## src/rtl/rrf_pkg.sv

```systemverilog
// Shared constants and types for the renamed register file and its commit logic.
package rrf_pkg;

  localparam int unsigned RRF_DEPTH = 8;
  localparam int unsigned TAG_W     = $clog2(RRF_DEPTH);
  localparam int unsigned DATA_W    = 32;
  localparam int unsigned ADDR_W    = 5;
  localparam int unsigned PTR_W     = TAG_W + 1;
  localparam int unsigned CNT_W     = TAG_W + 1;

  typedef logic [TAG_W-1:0]  tag_t;
  typedef logic [ADDR_W-1:0] arf_idx_t;
  typedef logic [DATA_W-1:0] data_t;
  typedef logic [PTR_W-1:0]  ptr_t;

  typedef struct packed {
    arf_idx_t arf;
    data_t    data;
  } rrf_entry_t;

  typedef struct packed {
    logic     en;
    tag_t     tag;
    arf_idx_t arf;
    data_t    data;
  } commit_t;

endpackage

```

## src/rtl/rrf_ring_ptr.sv

```systemverilog
// Ring pointer with wrap bit; advances by 0, 1 or 2 per cycle, synchronous clear.
module rrf_ring_ptr
  import rrf_pkg::*;
(
  input  logic             clk,
  input  logic             rst_n,
  input  logic             clr_i,
  input  logic [1:0]       inc_i,
  output logic [PTR_W-1:0] ptr_o
);

  ptr_t ptr_q;
  ptr_t ptr_d;

  always_comb begin
    ptr_d = ptr_q + PTR_W'(inc_i);
    if (clr_i) begin
      ptr_d = '0;
    end
  end

  always_ff @(posedge clk or negedge rst_n) begin
    if (!rst_n) begin
      ptr_q <= '0;
    end else begin
      ptr_q <= ptr_d;
    end
  end

  assign ptr_o = ptr_q;

endmodule

```

## src/rtl/rrf_commit_unit.sv

```systemverilog
// RRF write side: dual tag allocation, tag-addressed result capture and
// in-order dual retirement onto the ARF write ports.
module rrf_commit_unit
  import rrf_pkg::*;
(
  input  logic              clk,
  input  logic              rst_n,
  input  logic              flush,
  input  logic              alloc_req_A,
  input  logic              alloc_req_B,
  input  logic [ADDR_W-1:0] alloc_arf_A,
  input  logic [ADDR_W-1:0] alloc_arf_B,
  output logic              alloc_gnt_A,
  output logic              alloc_gnt_B,
  output logic [TAG_W-1:0]  alloc_tag_A,
  output logic [TAG_W-1:0]  alloc_tag_B,
  output logic              rrf_full,
  input  logic              cmpl_en_A,
  input  logic              cmpl_en_B,
  input  logic [TAG_W-1:0]  cmpl_tag_A,
  input  logic [TAG_W-1:0]  cmpl_tag_B,
  input  logic [DATA_W-1:0] cmpl_data_A,
  input  logic [DATA_W-1:0] cmpl_data_B,
  output logic              commit_en_A,
  output logic              commit_en_B,
  output logic [ADDR_W-1:0] commit_arf_A,
  output logic [ADDR_W-1:0] commit_arf_B,
  output logic [TAG_W-1:0]  commit_tag_A,
  output logic [TAG_W-1:0]  commit_tag_B,
  output logic [DATA_W-1:0] commit_data_A,
  output logic [DATA_W-1:0] commit_data_B
);

  ptr_t                 head;
  ptr_t                 tail;
  logic [CNT_W-1:0]     count_q, count_d;
  logic [CNT_W-1:0]     free;
  logic                 full_q, full_d;
  logic [RRF_DEPTH-1:0] busy_q, busy_d;
  logic [RRF_DEPTH-1:0] valid_q, valid_d;
  rrf_entry_t           ent_q [RRF_DEPTH];
  rrf_entry_t           ent_d [RRF_DEPTH];
  commit_t              cmt_a_q, cmt_a_d;
  commit_t              cmt_b_q, cmt_b_d;

  tag_t                 tag_a, tag_b;
  tag_t                 h0, h1;
  logic                 ring_empty;
  logic                 commit_a, commit_b;
  logic [1:0]           n_grant, n_commit;

  // Allocation sees only the registered count; same-cycle retirements free space next cycle.
  assign free        = CNT_W'(RRF_DEPTH) - count_q;
  assign tag_a       = tail[TAG_W-1:0];
  assign tag_b       = alloc_req_A ? tag_a + TAG_W'(1) : tag_a;
  assign alloc_gnt_A = alloc_req_A & ~flush & (free >= CNT_W'(1));
  assign alloc_gnt_B = alloc_req_B & ~flush
                     & (free >= (alloc_req_A ? CNT_W'(2) : CNT_W'(1)))
                     & (alloc_gnt_A | ~alloc_req_A);
  assign alloc_tag_A = tag_a;
  assign alloc_tag_B = tag_b;

  assign h0         = head[TAG_W-1:0];
  assign h1         = h0 + TAG_W'(1);
  assign ring_empty = (head == tail);
  assign commit_a   = ~ring_empty & busy_q[h0] & valid_q[h0];
  assign commit_b   = commit_a & busy_q[h1] & valid_q[h1];

  assign n_grant  = {1'b0, alloc_gnt_A} + {1'b0, alloc_gnt_B};
  assign n_commit = {1'b0, commit_a} + {1'b0, commit_b};

  always_comb begin
    count_d = count_q + CNT_W'(n_grant) - CNT_W'(n_commit);
    if (flush) begin
      count_d = '0;
    end
    full_d = (count_d > CNT_W'(RRF_DEPTH - 2));
  end

  // Entry update order: completion, then retirement clear, then new allocation.
  always_comb begin
    busy_d  = busy_q;
    valid_d = valid_q;
    ent_d   = ent_q;
    if (cmpl_en_A && busy_q[cmpl_tag_A]) begin
      valid_d[cmpl_tag_A]    = 1'b1;
      ent_d[cmpl_tag_A].data = cmpl_data_A;
    end
    if (cmpl_en_B && busy_q[cmpl_tag_B]) begin
      valid_d[cmpl_tag_B]    = 1'b1;
      ent_d[cmpl_tag_B].data = cmpl_data_B;
    end
    if (commit_a) begin
      busy_d[h0]  = 1'b0;
      valid_d[h0] = 1'b0;
    end
    if (commit_b) begin
      busy_d[h1]  = 1'b0;
      valid_d[h1] = 1'b0;
    end
    if (alloc_gnt_A) begin
      busy_d[tag_a]    = 1'b1;
      valid_d[tag_a]   = 1'b0;
      ent_d[tag_a].arf = alloc_arf_A;
    end
    if (alloc_gnt_B) begin
      busy_d[tag_b]    = 1'b1;
      valid_d[tag_b]   = 1'b0;
      ent_d[tag_b].arf = alloc_arf_B;
    end
    if (flush) begin
      busy_d  = '0;
      valid_d = '0;
    end
  end

  always_comb begin
    cmt_a_d = '0;
    cmt_b_d = '0;
    if (commit_a && !flush) begin
      cmt_a_d.en   = 1'b1;
      cmt_a_d.tag  = h0;
      cmt_a_d.arf  = ent_q[h0].arf;
      cmt_a_d.data = ent_q[h0].data;
    end
    if (commit_b && !flush) begin
      cmt_b_d.en   = 1'b1;
      cmt_b_d.tag  = h1;
      cmt_b_d.arf  = ent_q[h1].arf;
      cmt_b_d.data = ent_q[h1].data;
    end
  end

  rrf_ring_ptr u_head (
    .clk   (clk),
    .rst_n (rst_n),
    .clr_i (flush),
    .inc_i (n_commit),
    .ptr_o (head)
  );

  rrf_ring_ptr u_tail (
    .clk   (clk),
    .rst_n (rst_n),
    .clr_i (flush),
    .inc_i (n_grant),
    .ptr_o (tail)
  );

  always_ff @(posedge clk or negedge rst_n) begin
    if (!rst_n) begin
      count_q <= '0;
      full_q  <= 1'b0;
      busy_q  <= '0;
      valid_q <= '0;
      cmt_a_q <= '0;
      cmt_b_q <= '0;
      for (int unsigned i = 0; i < RRF_DEPTH; i++) begin
        ent_q[i] <= '0;
      end
    end else begin
      count_q <= count_d;
      full_q  <= full_d;
      busy_q  <= busy_d;
      valid_q <= valid_d;
      cmt_a_q <= cmt_a_d;
      cmt_b_q <= cmt_b_d;
      for (int unsigned i = 0; i < RRF_DEPTH; i++) begin
        ent_q[i] <= ent_d[i];
      end
    end
  end

  assign rrf_full      = full_q;
  assign commit_en_A   = cmt_a_q.en;
  assign commit_en_B   = cmt_b_q.en;
  assign commit_tag_A  = cmt_a_q.tag;
  assign commit_tag_B  = cmt_b_q.tag;
  assign commit_arf_A  = cmt_a_q.arf;
  assign commit_arf_B  = cmt_b_q.arf;
  assign commit_data_A = cmt_a_q.data;
  assign commit_data_B = cmt_b_q.data;

endmodule

```

## config.mk

```make
export PLATFORM = asap7
export DESIGN_NAME = rrf_commit_unit
export DESIGN_NICKNAME = d
export VERILOG_FILES = /design/src/rtl/rrf_pkg.sv /design/src/rtl/rrf_ring_ptr.sv /design/src/rtl/rrf_commit_unit.sv
export SDC_FILE = /design/constraint.sdc
export NUM_CORES = 1
export LEC_CHECK = 0
export BUFFER_PORTS_ARGS = -buffer_cell BUFx4_ASAP7_75t_R
export CAP_MARGIN = 30
export CORE_MARGIN = 1
export CORE_UTILIZATION = 61
export CORNER = BC
export CTS_BUF_LIST = BUFx8_ASAP7_75t_R
export DETAILED_ROUTE_END_ITERATION = 12
export GPL_ROUTABILITY_DRIVEN = 0
export PLACE_DENSITY = 0.83
export SLEW_MARGIN = 25
export SYNTH_ARGS = -nofsm -noshare
export SYNTH_HDL_FRONTEND = slang
export SYNTH_SLANG_ARGS = --single-unit
```

## constraint.sdc

```tcl
# times in ps, capacitances in fF
create_clock -name clk -period 680 [get_ports clk]
set_input_delay 68 -clock clk [delete_from_list [all_inputs] [get_ports clk]]
set_output_delay 68 -clock clk [all_outputs]
set_load 10 [all_outputs]
```

After elaboration in Yosys (flattened, before gate mapping)
Index checks and enable logic that the tools add are counted.
- register bits: 407
- bits of input ports: 87
- output and inout bits: 91
- word-level logic and storage cells: 178
- add/subtract/negate cells: 9
- order comparisons: 25
- eq/ne operators: 1
- mux-type cells: 65
- bitwise gates (word level): 33
- reductions and logical operators: 15
- operators with widths (cell ; count):
    296-bit bitwise mux ; 4
    296-bit 2-to-1 mux ; 4
    37-bit demux with 3-bit select ; 4
    37-bit binary-select mux with 3-bit select ; 2
    37-bit 2-to-1 mux ; 6
    8-bit 2-to-1 mux ; 12
    41-bit 2-to-1 mux ; 2
    32-bit 2-to-1 mux ; 2
    8-bit AND ; 6
    8-bit NOT ; 4
    8-bit bitwise OR ; 4
    4-bit >= comparator, second input constant ; 6
    3-bit by 4-bit < comparator with 1-bit output, second input constant ; 6
    3-bit NOT with 4-bit output ; 6
    1-bit binary-select mux with 3-bit select ; 6
    1-bit demux with 3-bit select ; 6
    3-bit by 1-bit >= comparator with 1-bit output, second input constant ; 6
    4-bit by 1-bit < comparator with 1-bit output, second input constant ; 4
    1-bit logical AND ; 14
    4-bit by 2-bit adder with 4-bit output ; 3
    1-bit 2-to-1 mux ; 12
    4-bit 2-to-1 mux ; 3
    1-bit AND ; 9
    3-bit by 1-bit adder with 3-bit output, second input constant ; 2
    other kinds (12) ; 15

Depth between registers and ports, before layout
Gate-level depths: netlist of run 1.
- depth in word-level cells: 17
- depth in mapped cells: 16
- mapped depth without buffers: 13

Cells and area by module
A second synthesis of run 1 with hierarchy kept.
- cells, all modules: 2677
- area, all modules: 368.422 sq um
- by module, submodules not included (module ; times used ; cells each ; area each (sq um) ; sequential area each (sq um)):
    rrf_commit_unit ; 1 ; 2633 ; 362.153 ; 151.253
    rrf_ring_ptr ; 2 ; 22 ; 3.135 ; 1.516

Worst setup path before layout of run 1
OpenSTA, ideal clock, no wires.
- path kind: input to register
- from: input alloc_req_A
- to: register full_q, in the netlist rrf_full
- library setup time: 6.3 ps
- data arrival time: 446.3 ps
- data required time: 673.7 ps
- slack: 227.4 ps
- stages on the path: 13
- buffers on the path: 2
- cells stage by stage: BUFx2 > INVx1 > OR5x1 > AND3x1 > BUFx2 > AND2x2 > FAx1 > FAx1 > FAx1 > INVx1 > AND4x1 > OA211x2 > OR5x1
- word-level cells in the longest chain between the ends: 9
- elaborated cells between the ends (all ways): 13
- those cells by class: 3 x add/sub; 2 x order compare; 2 x mux; 6 x bitwise
- ends and longest elaborated chain (what ; RTL line ; RTL):
    start, declared ; rrf_commit_unit.sv:9 ; input logic alloc_req_A,
    2-bit 2-to-1 mux or 1-bit AND (tied branches) ; rrf_commit_unit.sv:58, rrf_commit_unit.sv:56 ;
    4-bit by 2-bit >= comparator with 1-bit output or 1-bit AND (tied branches) ; rrf_commit_unit.sv:58, rrf_commit_unit.sv:56 ;
    1-bit AND or 1-bit bitwise OR (tied branches) ; rrf_commit_unit.sv:58, rrf_commit_unit.sv:59 ;
    1-bit AND (*) ; rrf_commit_unit.sv:59 ; & (alloc_gnt_A | ~alloc_req_A);
    net alloc_gnt_B ; rrf_commit_unit.sv:14 ; output logic alloc_gnt_B,
    1-bit by 1-bit adder with 2-bit output (*) ; rrf_commit_unit.sv:69 ; assign n_grant = {1'b0, alloc_gnt_A} + {1'b0, alloc_gnt_B};
    4-bit by 2-bit adder with 4-bit output (*) ; rrf_commit_unit.sv:73 ; count_d = count_q + CNT_W'(n_grant) - CNT_W'(n_commit);
    4-bit by 2-bit subtractor with 4-bit output (*) ; rrf_commit_unit.sv:73 ;
    4-bit 2-to-1 mux (*) ; rrf_commit_unit.sv:74 ; if (flush) begin
    4-bit by 3-bit greater-than comparator with 1-bit output (*) ; rrf_commit_unit.sv:77 ; full_d = (count_d > CNT_W'(RRF_DEPTH - 2));
    net full_d ; rrf_commit_unit.sv:38 ; logic full_q, full_d;
    end signal, assigned ; rrf_commit_unit.sv:163 ; full_q <= full_d;
    end, declared ; rrf_commit_unit.sv:38 ;
The timed path passes the listed nets; every way through them passes the cells marked *.

Worst setup path in the final report of run 1
- from: register u_head.ptr_q[2], in the netlist u_head.ptr_o[2]
- to: register full_q, in the netlist rrf_full
- word-level cells in the longest chain between the ends: 10
- elaborated cells between the ends (all ways): 19
- those cells by class: 3 x add/sub; 1 x order compare; 1 x eq/ne; 9 x mux; 5 x bitwise
- ends and longest elaborated chain (what ; RTL line ; RTL):
    start, declared ; rrf_ring_ptr.sv:12 ; ptr_t ptr_q;
    start signal, assigned ; rrf_ring_ptr.sv:26 ; ptr_q <= ptr_d;
    branches (longest 6 deep; another with 3-bit by 1-bit adder with 3-bit output) ; - ;
    1-bit by 1-bit adder with 2-bit output (*) ; rrf_commit_unit.sv:70 ; assign n_commit = {1'b0, commit_a} + {1'b0, commit_b};
    4-bit by 2-bit subtractor with 4-bit output (*) ; rrf_commit_unit.sv:73 ;
    4-bit 2-to-1 mux (*) ; rrf_commit_unit.sv:74 ;
    4-bit by 3-bit greater-than comparator with 1-bit output (*) ; rrf_commit_unit.sv:77 ;
    net full_d ; rrf_commit_unit.sv:38 ;
Mark *: on every way through the listed nets, which the timed path passes. The select of a mux whose other input is x is not followed.

==> run metrics, run 1 <==
first-pass GRT wire length=15,840 µm; type of origin of the critical path=flip-flop; final setup violating endpoints=0; number of global-route vias before repair=27,100; run status=finished clean; I/O Buffers=177; Clock Tree Buf Depth=3; Leak=217.6 nW; core area=606.3 µm²; ANT cells=0; synth unique cells=39; FMAX=1915 MHz; CP required=734 ps; GR Overflow Total=0; largest stage delay on the critical path=95 ps; Syn Area/Cell=0.1315 µm²; synthesized area=373.2 µm²; Critical-path top delay cell=DFFASRHQNx1; Initial Utilization=61.54%; VDD IR-drop max=2232 µV; drt drc=0; Slew Viols, Final=0; CP max FO=18; Max-Cap Viols=0; die area=714.7 µm²; CTS tree=built; WL/cell=3.157 µm; DRT M2 WL=2901 µm; Clock Skews=4.737 ps; fraction of layout cells with a size suffix above 1=25.96%; sequential fraction of the synthesis area=41.35%; worst path cell trace=XOR2x2 > OR4x1 > AND4x1 > AO21x1 > NAND2x1 > FAx1 > FAx1 > FAx1 > INVx1 > AND4x1 > AND3x1 > OR5x1; number of fill cells=3,128; Rel. slew slack=22.23%; Chip Height=26.73 µm; final wirelength=10,990 µm; Hold/Removal Path Class=in2async; final setup TNS=0 ps; via density per instance=8.937; Site Rows=91; First-pass DRT Iterations=4; Total GRT Usage=18.06%; Arr. time, crit path=576 ps; crit path kind=reg2reg; CP Capture Type=flip-flop; CP most frequent cell=FAx1; asr flop ratio synth=100.0%; TritonCTS buffer count=46; Fin Hold WS=13.86 ps; largest net degree at the start of global routing=146; CTS HTree Levels=2; Post-DRT Antenna Nets=0; Syn. warnings=1; Min Clock Period, post-route=522.3 ps; CTS root buf=BUFx8; final core utilization=68.25%; Worst-Margin Slew=248.9 ps; Post-synth top flop=DFFASRHQNx1; die width=26.73 µm; final cycle utilization of the critical path=76.80%; RSZ-0062 raised after global routing=false; Clock Latency Late Sink=68 ps; Vias=31,100; M3 routed WL=5085 µm; Gates resized, CTS repair=0; Fin. Hold Viols=0; CTS clk-pin slew, worst paths=13 ps; DR iter-0 viols=1,252; pwr dens=8270 nW/µm²; flops & latches, synth=407; final worst setup slack=157.7 ps; clk sinks=407; area delta synth->final=10.89%; Syn Inst Count=2,838; Top Layer Used=M6; Nets=3,356; commonest non-fill, non-tap cells in the layout=DFFASRHQNx1 (407), TIEHIx1 (407), INVx1 (355), OA211x2 (335), AO21x1 (265); I/O Pins=178; pre-CTS WS=155.7 ps; Pwr Total=3.422 mW; M4 WL=2702 µm; DPL Wire Length=6614 µm
[through the flow]
step	area, µm²	instances
4_1_cts	411.9	3473
2_1_floorplan	390.9	3244
6_report	413.8	3480
5_1_grt	413.8	3480
3_3_place_gp	398.9	3385
3_5_place_dp	400.4	3393
[Yosys cell counts, drive strengths merged (20+ instances only)]
cell type / n / area share (%)
INV: 343 / 4.0
OA211: 335 / 10
OA21: 64 / 1.8
OR4: 35 / 0.96
BUF: 245 / 4.9
AO21: 265 / 6.2
NAND2: 206 / 4.8
OR3: 253 / 5.9
AND2: 127 / 3.0
DFFASRHQN: 407 / 41
AND3: 105 / 2.5
AO221: 123 / 4.8
NOR2: 201 / 4.7
AO32: 20 / 0.63
[path summary, 6_finish.rpt]
kind	from	endpoint	slack [ps]	depth (start not counted)
hold reg to reg	busy_q[4]$_DFF_PN0_	busy_q[4]$_DFF_PN0_	47	1
setup / recovery	u_head.ptr_o[2]$_DFF_PN0_	rrf_full$_DFF_PN0_	158	12
max in group asynchronous	rst_n	ent_q[185]$_DFF_PN0_	432	5
setup reg to reg	u_head.ptr_o[2]$_DFF_PN0_	rrf_full$_DFF_PN0_	158	12
hold / removal	rst_n	commit_en_A$_DFF_PN0_	14	2
min in group clk	flush	count_q[2]$_DFF_PN0_	21	2
[layout make-up]
| cell class | instances | area, µm² | area share [%] |
|---|---|---|---|
| Clock buffer | 60 | 10.50 | 2.537 |
| Sequential cell | 407 | 154.3 | 37.28 |
| Clock inverter | 20 | 0.9769 | 0.2361 |
| Inverter | 343 | 15.05 | 3.636 |
| Timing Repair Buffer | 219 | 24.48 | 5.916 |
| Multi-Input combinational cell | 1842 | 185.4 | 44.81 |
| Tie cell | 407 | 17.80 | 4.302 |
| Tap cell | 182 | 5.307 | 1.283 |
[registers in the layout (all words and copies together) (netlist names)]
signal / count
commit_tag_A: 3
busy_q: 8
count_q: 4
u_tail.ptr_o: 4
commit_data_B: 32
commit_data_A: 32
rrf_full: 1
u_head.ptr_o: 4
commit_arf_B: 5
ent_q: 296
commit_en_B: 1
commit_tag_B: 3
commit_arf_A: 5
commit_en_A: 1
valid_q: 8
[power by group]
group / internal, mW / switching (mW) / leakage [nW]
clock network: 0.403 / 0.330 / 9.57
logic: 0.722 / 0.520 / 162
registers: 1.19 / 0.261 / 46.0
total: 2.31 / 1.11 / 218
[timing repair]
item                                    4_1_cts  5_1_grt
hold endpoints to repair                      0        1
hold buffers                                  0        1
endpoints found under the setup margin        0        0
setup buffers                                 0        0
[layer usage]
metal / up-vias / GRT usage, %
M1: 10410 / -
M2: 16170 / 41.41
M3: 4096 / 35.35
M4: 409 / 9.787
M5: 18 / 2.727
M6: 0 / 0
M7: - / 0
[logic make-up after synthesis]
group | count (synthesis) | synth area share [%]
DFF | 407 | 41.35
buffers and inverters | 588 | 8.955
xor gates and xnor gates | 14 | 0.6017
AOI/OAI and AO/OA | 867 | 26.12
adders and majority gates | 3 | 0.1641
and+or+nand+nor | 958 | 22.80
other | 1 | 0.01172
[critical path, delay by kind of cell, from the launching register on]
kind	cells	cell delay, ps
adder cells (fa/ha/maj)	3	168
AND/OR/NAND/NOR	6	143
flip-flops	1	95
XOR/XNOR	1	42
AO/OA/AOI/OAI	1	36
buffers and inverters	1	19
No activity file was read; power rests on OpenSTA's default activity.
==> run 2, diff against run 1 <==
- ABC_AREA: not set -> 1
- clock period: 680 -> 510 ps (I/O delays scaled with it)
==> run metrics, run 2 <==
Sw Ratio=34.79%; M3 routed WL=5009 µm; Max-Cap Viols=0; FMAX=2216 MHz; Fin Hold WS=4.289 ps; Yosys top cell area share=37.59%; DPL Wire Length=6246 µm; CTS tree=built; pre-CTS WS=69.68 ps; I/O Buffers=177; fin area=453.5 µm²; CTS HTree Levels=2; Worst-Margin Slew=458.6 ps; Nets=3,767; CTS root buf=BUFx8; pwr dens=8950 nW/µm²; DRT M2 WL=3207 µm; final wirelength=10,170 µm; Post-DRT Antenna Nets=0; TritonCTS buffer count=48; ANT cells=0; CP Launch Point=u_head.ptr_o[0]$_DFF_PN0_; final worst setup slack=58.71 ps; Pwr Total=4.059 mW; Area contributors post-synth=DFFASRHQNx1 (38%), NOR2x1 (12%), NAND2x1 (9.1%); first-pass GRT wire length=15,280 µm; Arr. time, crit path=505 ps; Leak=232.7 nW; WL/cell=2.578 µm; First-pass DRT Iterations=4; final cycle utilization of the critical path=88.49%; commonest non-fill, non-tap cells in the layout=NOR2x1 (544), INVx1 (519), NAND2x1 (420), DFFASRHQNx1 (407), TIEHIx1 (407); Min Clock Period, post-route=451.3 ps; crit path kind=reg2reg; leading cell type in the layout, fill and taps excluded=NOR2x1; Clock Skews=6.340 ps; core area=663.5 µm²; drt drc=0; Total GRT Usage=15.34%; dpl cells=3,863; asr flop ratio synth=100.0%; critical register-to-register path startpoint=u_head.ptr_o[0]$_DFF_PN0_; number of flip-flops under the largest register name=296; M4 WL=1670 µm; flop2flop setup slack=59 ps; most common cell in the netlist=NOR2x1; Site Rows=95; type of origin of the critical path=flip-flop; Clock Latency Late Sink=69 ps; number of fill cells=3,711; Syn Area/Cell=0.1276 µm²; Clk network pwr share=24.9%; Gates resized, CTS repair=0; top cells by count, synth=NOR2x1 (547), INVx1 (505), NAND2x1 (428); VDD IR-drop max=3266 µV; CP max FO=24; synth unique cells=38; net switching power=1.412 mW; Hold/Removal Path Class=in2async; RSZ-0062 raised after global routing=false; Reg with most FFs=ent_q; CTS clk-pin slew, worst paths=12 ps; fraction of layout cells with a size suffix above 1=15.29%; RR Endpoint=rrf_full$_DFF_PN0_; GR Overflow Total=0; non-filler instance count after layout=3,947; post-synth top area cell=DFFASRHQNx1; CP required=564 ps; via density per instance=7.818; Syn Inst Count=3,218; run status=finished, violations left; final setup violating endpoints=0; sequential fraction of the synthesis area=37.59%; Syn. warnings=1; DR iter-0 viols=840; Int Power=2.646 mW; combinational share of power=33.5%; synthesized area=410.5 µm²; Initial Utilization=61.87%; Flop pwr share=41.7%; Placed Area=441.4 µm²; Vias=30,860; flops & latches, synth=407; largest net degree at the start of global routing=138; area delta synth->final=10.48%; CP Capture Type=flip-flop; Clock Tree Buf Depth=3; number of global-route vias before repair=27,150; Reg2Reg Depth=16; Slew Viols, Final=38; Fin. Hold Viols=0; I/O Pins=178; clk sinks=407; final core utilization=68.35%; die area=780.6 µm²; final setup TNS=0 ps; Rel. slew slack=-43.31%; die width=27.94 µm; Chip Height=27.94 µm; Post-synth top flop=DFFASRHQNx1; failing checks=slew limit
[run 2: cell count changes after synthesis, moves of 76 or more]
cell     delta
AOI21x1   +274
INVx1     +162
AO21x1    -233
NAND2x1   +222
OA21x2    +125
OA211x2   -317
BUFx2      -76
OR3x1     -235
OAI21x1    +89
AO22x1    +226
AND2x2     -99
NOR2x1    +346
[run 2: cells by family after synthesis]
logic type	synth area share (%)
flops	37.59
xor+xnor	0.3907
other cells	0.01066
compound gates	28.21
fa+ha+maj	0.1492
simple gates	23.78
buf+inv	9.868
[run 2: cell type report]
| type | instances | area [µm²] | area share, % |
|---|---|---|---|
| inverter | 509 | 22.38 | 4.935 |
| clock buffer | 63 | 11.02 | 2.431 |
| sequential | 407 | 154.3 | 34.02 |
| tap | 238 | 6.940 | 1.530 |
| timing repair buffer | 226 | 23.62 | 5.208 |
| tie | 407 | 17.80 | 3.926 |
| multi-input combinational | 2078 | 216.5 | 47.75 |
| clock inverter | 19 | 0.9040 | 0.1993 |
[run 2: worst max-delay path by stage]
stage                               to  slack [ps]  depth (start not counted)
finish              rrf_full$_DFF_PN0_          59                         16
global route        rrf_full$_DFF_PN0_          46                         16
CTS                 rrf_full$_DFF_PN0_          66                         16
detailed placement  rrf_full$_DFF_PN0_          70                         16
global placement    rrf_full$_DFF_PN0_          74                         16
floorplan           rrf_full$_DFF_PN0_         134                         17
[run 2: routing by layer]
metal | vias up | part of all wire [%] | GRT usage, %
M6 | 0 | 0.020 | 0
M4 | 293 | 16 | 3.709
M7 | - | 0 | 0
M2 | 16800 | 32 | 36.69
M5 | 4 | 2.8 | 2.931
M3 | 2792 | 49 | 31.76
M1 | 10970 | - | -
[run 2: worst max-delay path, stage by stage (launching register included)]
cell	delay [ps]
DFFASRHQNx1	43
BUFx3	39
NOR2x2	47
INVx1	30
OAI22x1	16
NOR2x1	11
NOR2x1	14
NOR2x2	22
NOR2x1	20
INVx1	13
FAx1	61
FAx1	32
FAx1	25
NAND2x1	15
AND3x1	22
INVx1	9
OAI21x1	6
[run 2: power groups by stage]
stage	combinational, mW	sequential (mW)	clock [mW]
6_report	1.36	1.69	1.01
4_1_cts	1.34	1.69	1.01
3_5_place_dp	1.33	1.71	0
2_1_floorplan	1.17	1.68	0
5_1_grt	1.42	1.71	1.05
3_3_place_gp	1.32	1.71	0
[run 2: timing repair]
item / in CTS / in global routing
setup buffers: 0 / 0
hold endpoints to repair: 43 / 0
hold buffers: 2 / 0
==> run 3, diff against run 2 <==
- BUFFER_PORTS_ARGS: -buffer_cell BUFx4_ASAP7_75t_R -> not set
- DONT_BUFFER_PORTS: not set -> 1
- PLACE_DENSITY: 0.83 -> 0.8
==> run metrics, run 3 (same netlist as run 2, synthesis figures left out) <==
Gates resized, CTS repair=0; Hold Crit Start=flush; TritonCTS buffer count=49; CTS HTree Levels=2; core area=663.5 µm²; leading cell type in the layout, fill and taps excluded=NOR2x1; CP bufs+invs=3; CP max FO=27; Hold/Removal Path Class=in2reg; Int Power=2.655 mW; fin area=440.4 µm²; final setup TNS=0 ps; CTS Hold Buffers Added=51; flop2flop setup slack=41 ps; Critical-path top delay cell=DFFASRHQNx1; Arr. time, crit path=520 ps; M2 Usage GRT=36.63%; I/O Buffers=0; gr busiest metal=M2; hold endpoint=busy_q[2]$_DFF_PN0_; Max-Cap Viols=0; GR Util M4=5.931%; type of origin of the critical path=flip-flop; first-pass GRT wire length=15,980 µm; Top delay family on crit path=adder cells; First-pass DRT Iterations=4; CP required=561 ps; hold path cells=2; Setup Fix Bufs, Post-CTS=0; Site Rows=95; CP Capture Type=flip-flop; Fin. Hold Viols=0; final cycle utilization of the critical path=91.99%; largest stage delay on the critical path=69 ps; number of global-route vias before repair=27,560; RR Endpoint=rrf_full$_DFF_PN0_; area delta synth->final=7.303%; die width=27.94 µm; number of flip-flops under the largest register name=296; via density per instance=8.077; net switching power=1.424 mW; Nets=3,640; Clock Tree Buf Depth=3; FMAX=2132 MHz; drt drc=0; Sw Ratio=34.91%; run status=finished clean; Slew Viols, Final=0; DPL Wire Length=6649 µm; crit path kind=reg2reg; Post-DRT Antenna Nets=0; Initial Utilization=61.87%; Chip Height=27.94 µm; WL/cell=2.802 µm; commonest non-fill, non-tap cells in the layout=NOR2x1 (544), INVx1 (515), NAND2x1 (421), DFFASRHQNx1 (407), TIEHIx1 (407); I/O Pins=178; die area=780.6 µm²; combinational share of power=33.0%; CTS tree=built; Min Clock Period, post-route=469.1 ps; Placed Area=423.7 µm²; Clock Latency Late Sink=69 ps; Reg with most FFs=ent_q; CTS root buf=BUFx8; fraction of layout cells with a size suffix above 1=12.47%; GR Overflow Total=0; largest net degree at the start of global routing=146; RSZ-0062 raised after global routing=false; Vias=30,890; worst path cell trace=BUFx3 > NAND2x2 > NOR2x1 > INVx1 > NAND2x1 > OAI21x1 > NAND2x1 > NAND2x1 > NOR2x1 > INVx1 > FAx1 > FAx1 > FAx1 > NOR2x1 > NAND2x1 > OAI21x1; M3 usage=33.19%; DR iter-0 viols=715; clk sinks=407; Flop pwr share=41.4%; final wirelength=10,720 µm; Total GRT Usage=16.15%; Reg2Reg Depth=16; CP most frequent cell=NAND2x1; final setup violating endpoints=0; VDD IR-drop max=3014 µV; Leak=220.7 nW; critical register-to-register path startpoint=u_head.ptr_o[0]$_DFF_PN0_; Worst-Margin Slew=255.8 ps; number of fill cells=3,589; Rel. slew slack=20.07%; ANT cells=0; Clk network pwr share=25.6%; Clock Skews=5.616 ps; CTS clk-pin slew, worst paths=12 ps; pwr dens=9262 nW/µm²
[run 3: changes by cell type in the layout (fill, tap and decap cells not counted), sizes merged]
cell | before | now
BUF | 289 | 163
INV | 528 | 531
[run 3: power groups by stage]
stage                     Sequential (mW)  Clock [mW]  Combinational, mW
final                                1.69        1.04               1.35
after global routing                 1.71        1.08               1.41
after CTS                            1.69        1.04               1.33
after detailed placement             1.71           0               1.30
after global placement               1.71           0               1.27
after floorplan                      1.68           0               1.17
[run 3: area by class of cell]
cell class              instances  area [µm²]  share of cell area, %
multi-input cells            2078       216.5                  49.15
flip-flops and latches        407       154.3                  35.03
inverters                     509       22.37                  5.078
tie cells                     407       17.80                  4.042
clock buffers                  65       11.37                  2.582
repair buffers                 98       9.987                  2.268
well taps                     238       6.940                  1.576
clock inverters                22       1.210                 0.2748
[run 3: worst max path at each step]
stage                                    end  cells after the start  slack (ps)                 startpoint
after detailed placement  rrf_full$_DFF_PN0_                     17          54  u_head.ptr_o[0]$_DFF_PN0_
after CTS                 rrf_full$_DFF_PN0_                     17          49  u_head.ptr_o[0]$_DFF_PN0_
after global routing      rrf_full$_DFF_PN0_                     17          27  u_head.ptr_o[0]$_DFF_PN0_
after floorplan           rrf_full$_DFF_PN0_                     17         134  u_head.ptr_o[1]$_DFF_PN0_
final                     rrf_full$_DFF_PN0_                     16          41  u_head.ptr_o[0]$_DFF_PN0_
after global placement    rrf_full$_DFF_PN0_                     17          64  u_head.ptr_o[0]$_DFF_PN0_
[run 3: layer usage]
metal	wire, µm	vias to the layer above
M1	-	10720
M2	3117	16820
M3	5296	2993
M4	1927	346
M5	369	10
M6	1	4
M7	4	-
[run 3: stage by stage]
step | worst slack, ps | hold WS [ps] | power (mW) | cells | util [%]
floorplan | 133.7 | 34.10 | 2.852 | 3624 | -
global placement | 63.86 | 37.87 | 2.976 | 3684 | 63.83
CTS | 48.75 | 1.239 | 4.055 | 3823 | 66.32
detailed placement | 53.85 | 38.09 | 3.007 | 3685 | 63.86
finish | 40.86 | 5.120 | 4.079 | 3824 | 66.38
global route | 26.69 | 0.7495 | 4.191 | 3824 | 66.38
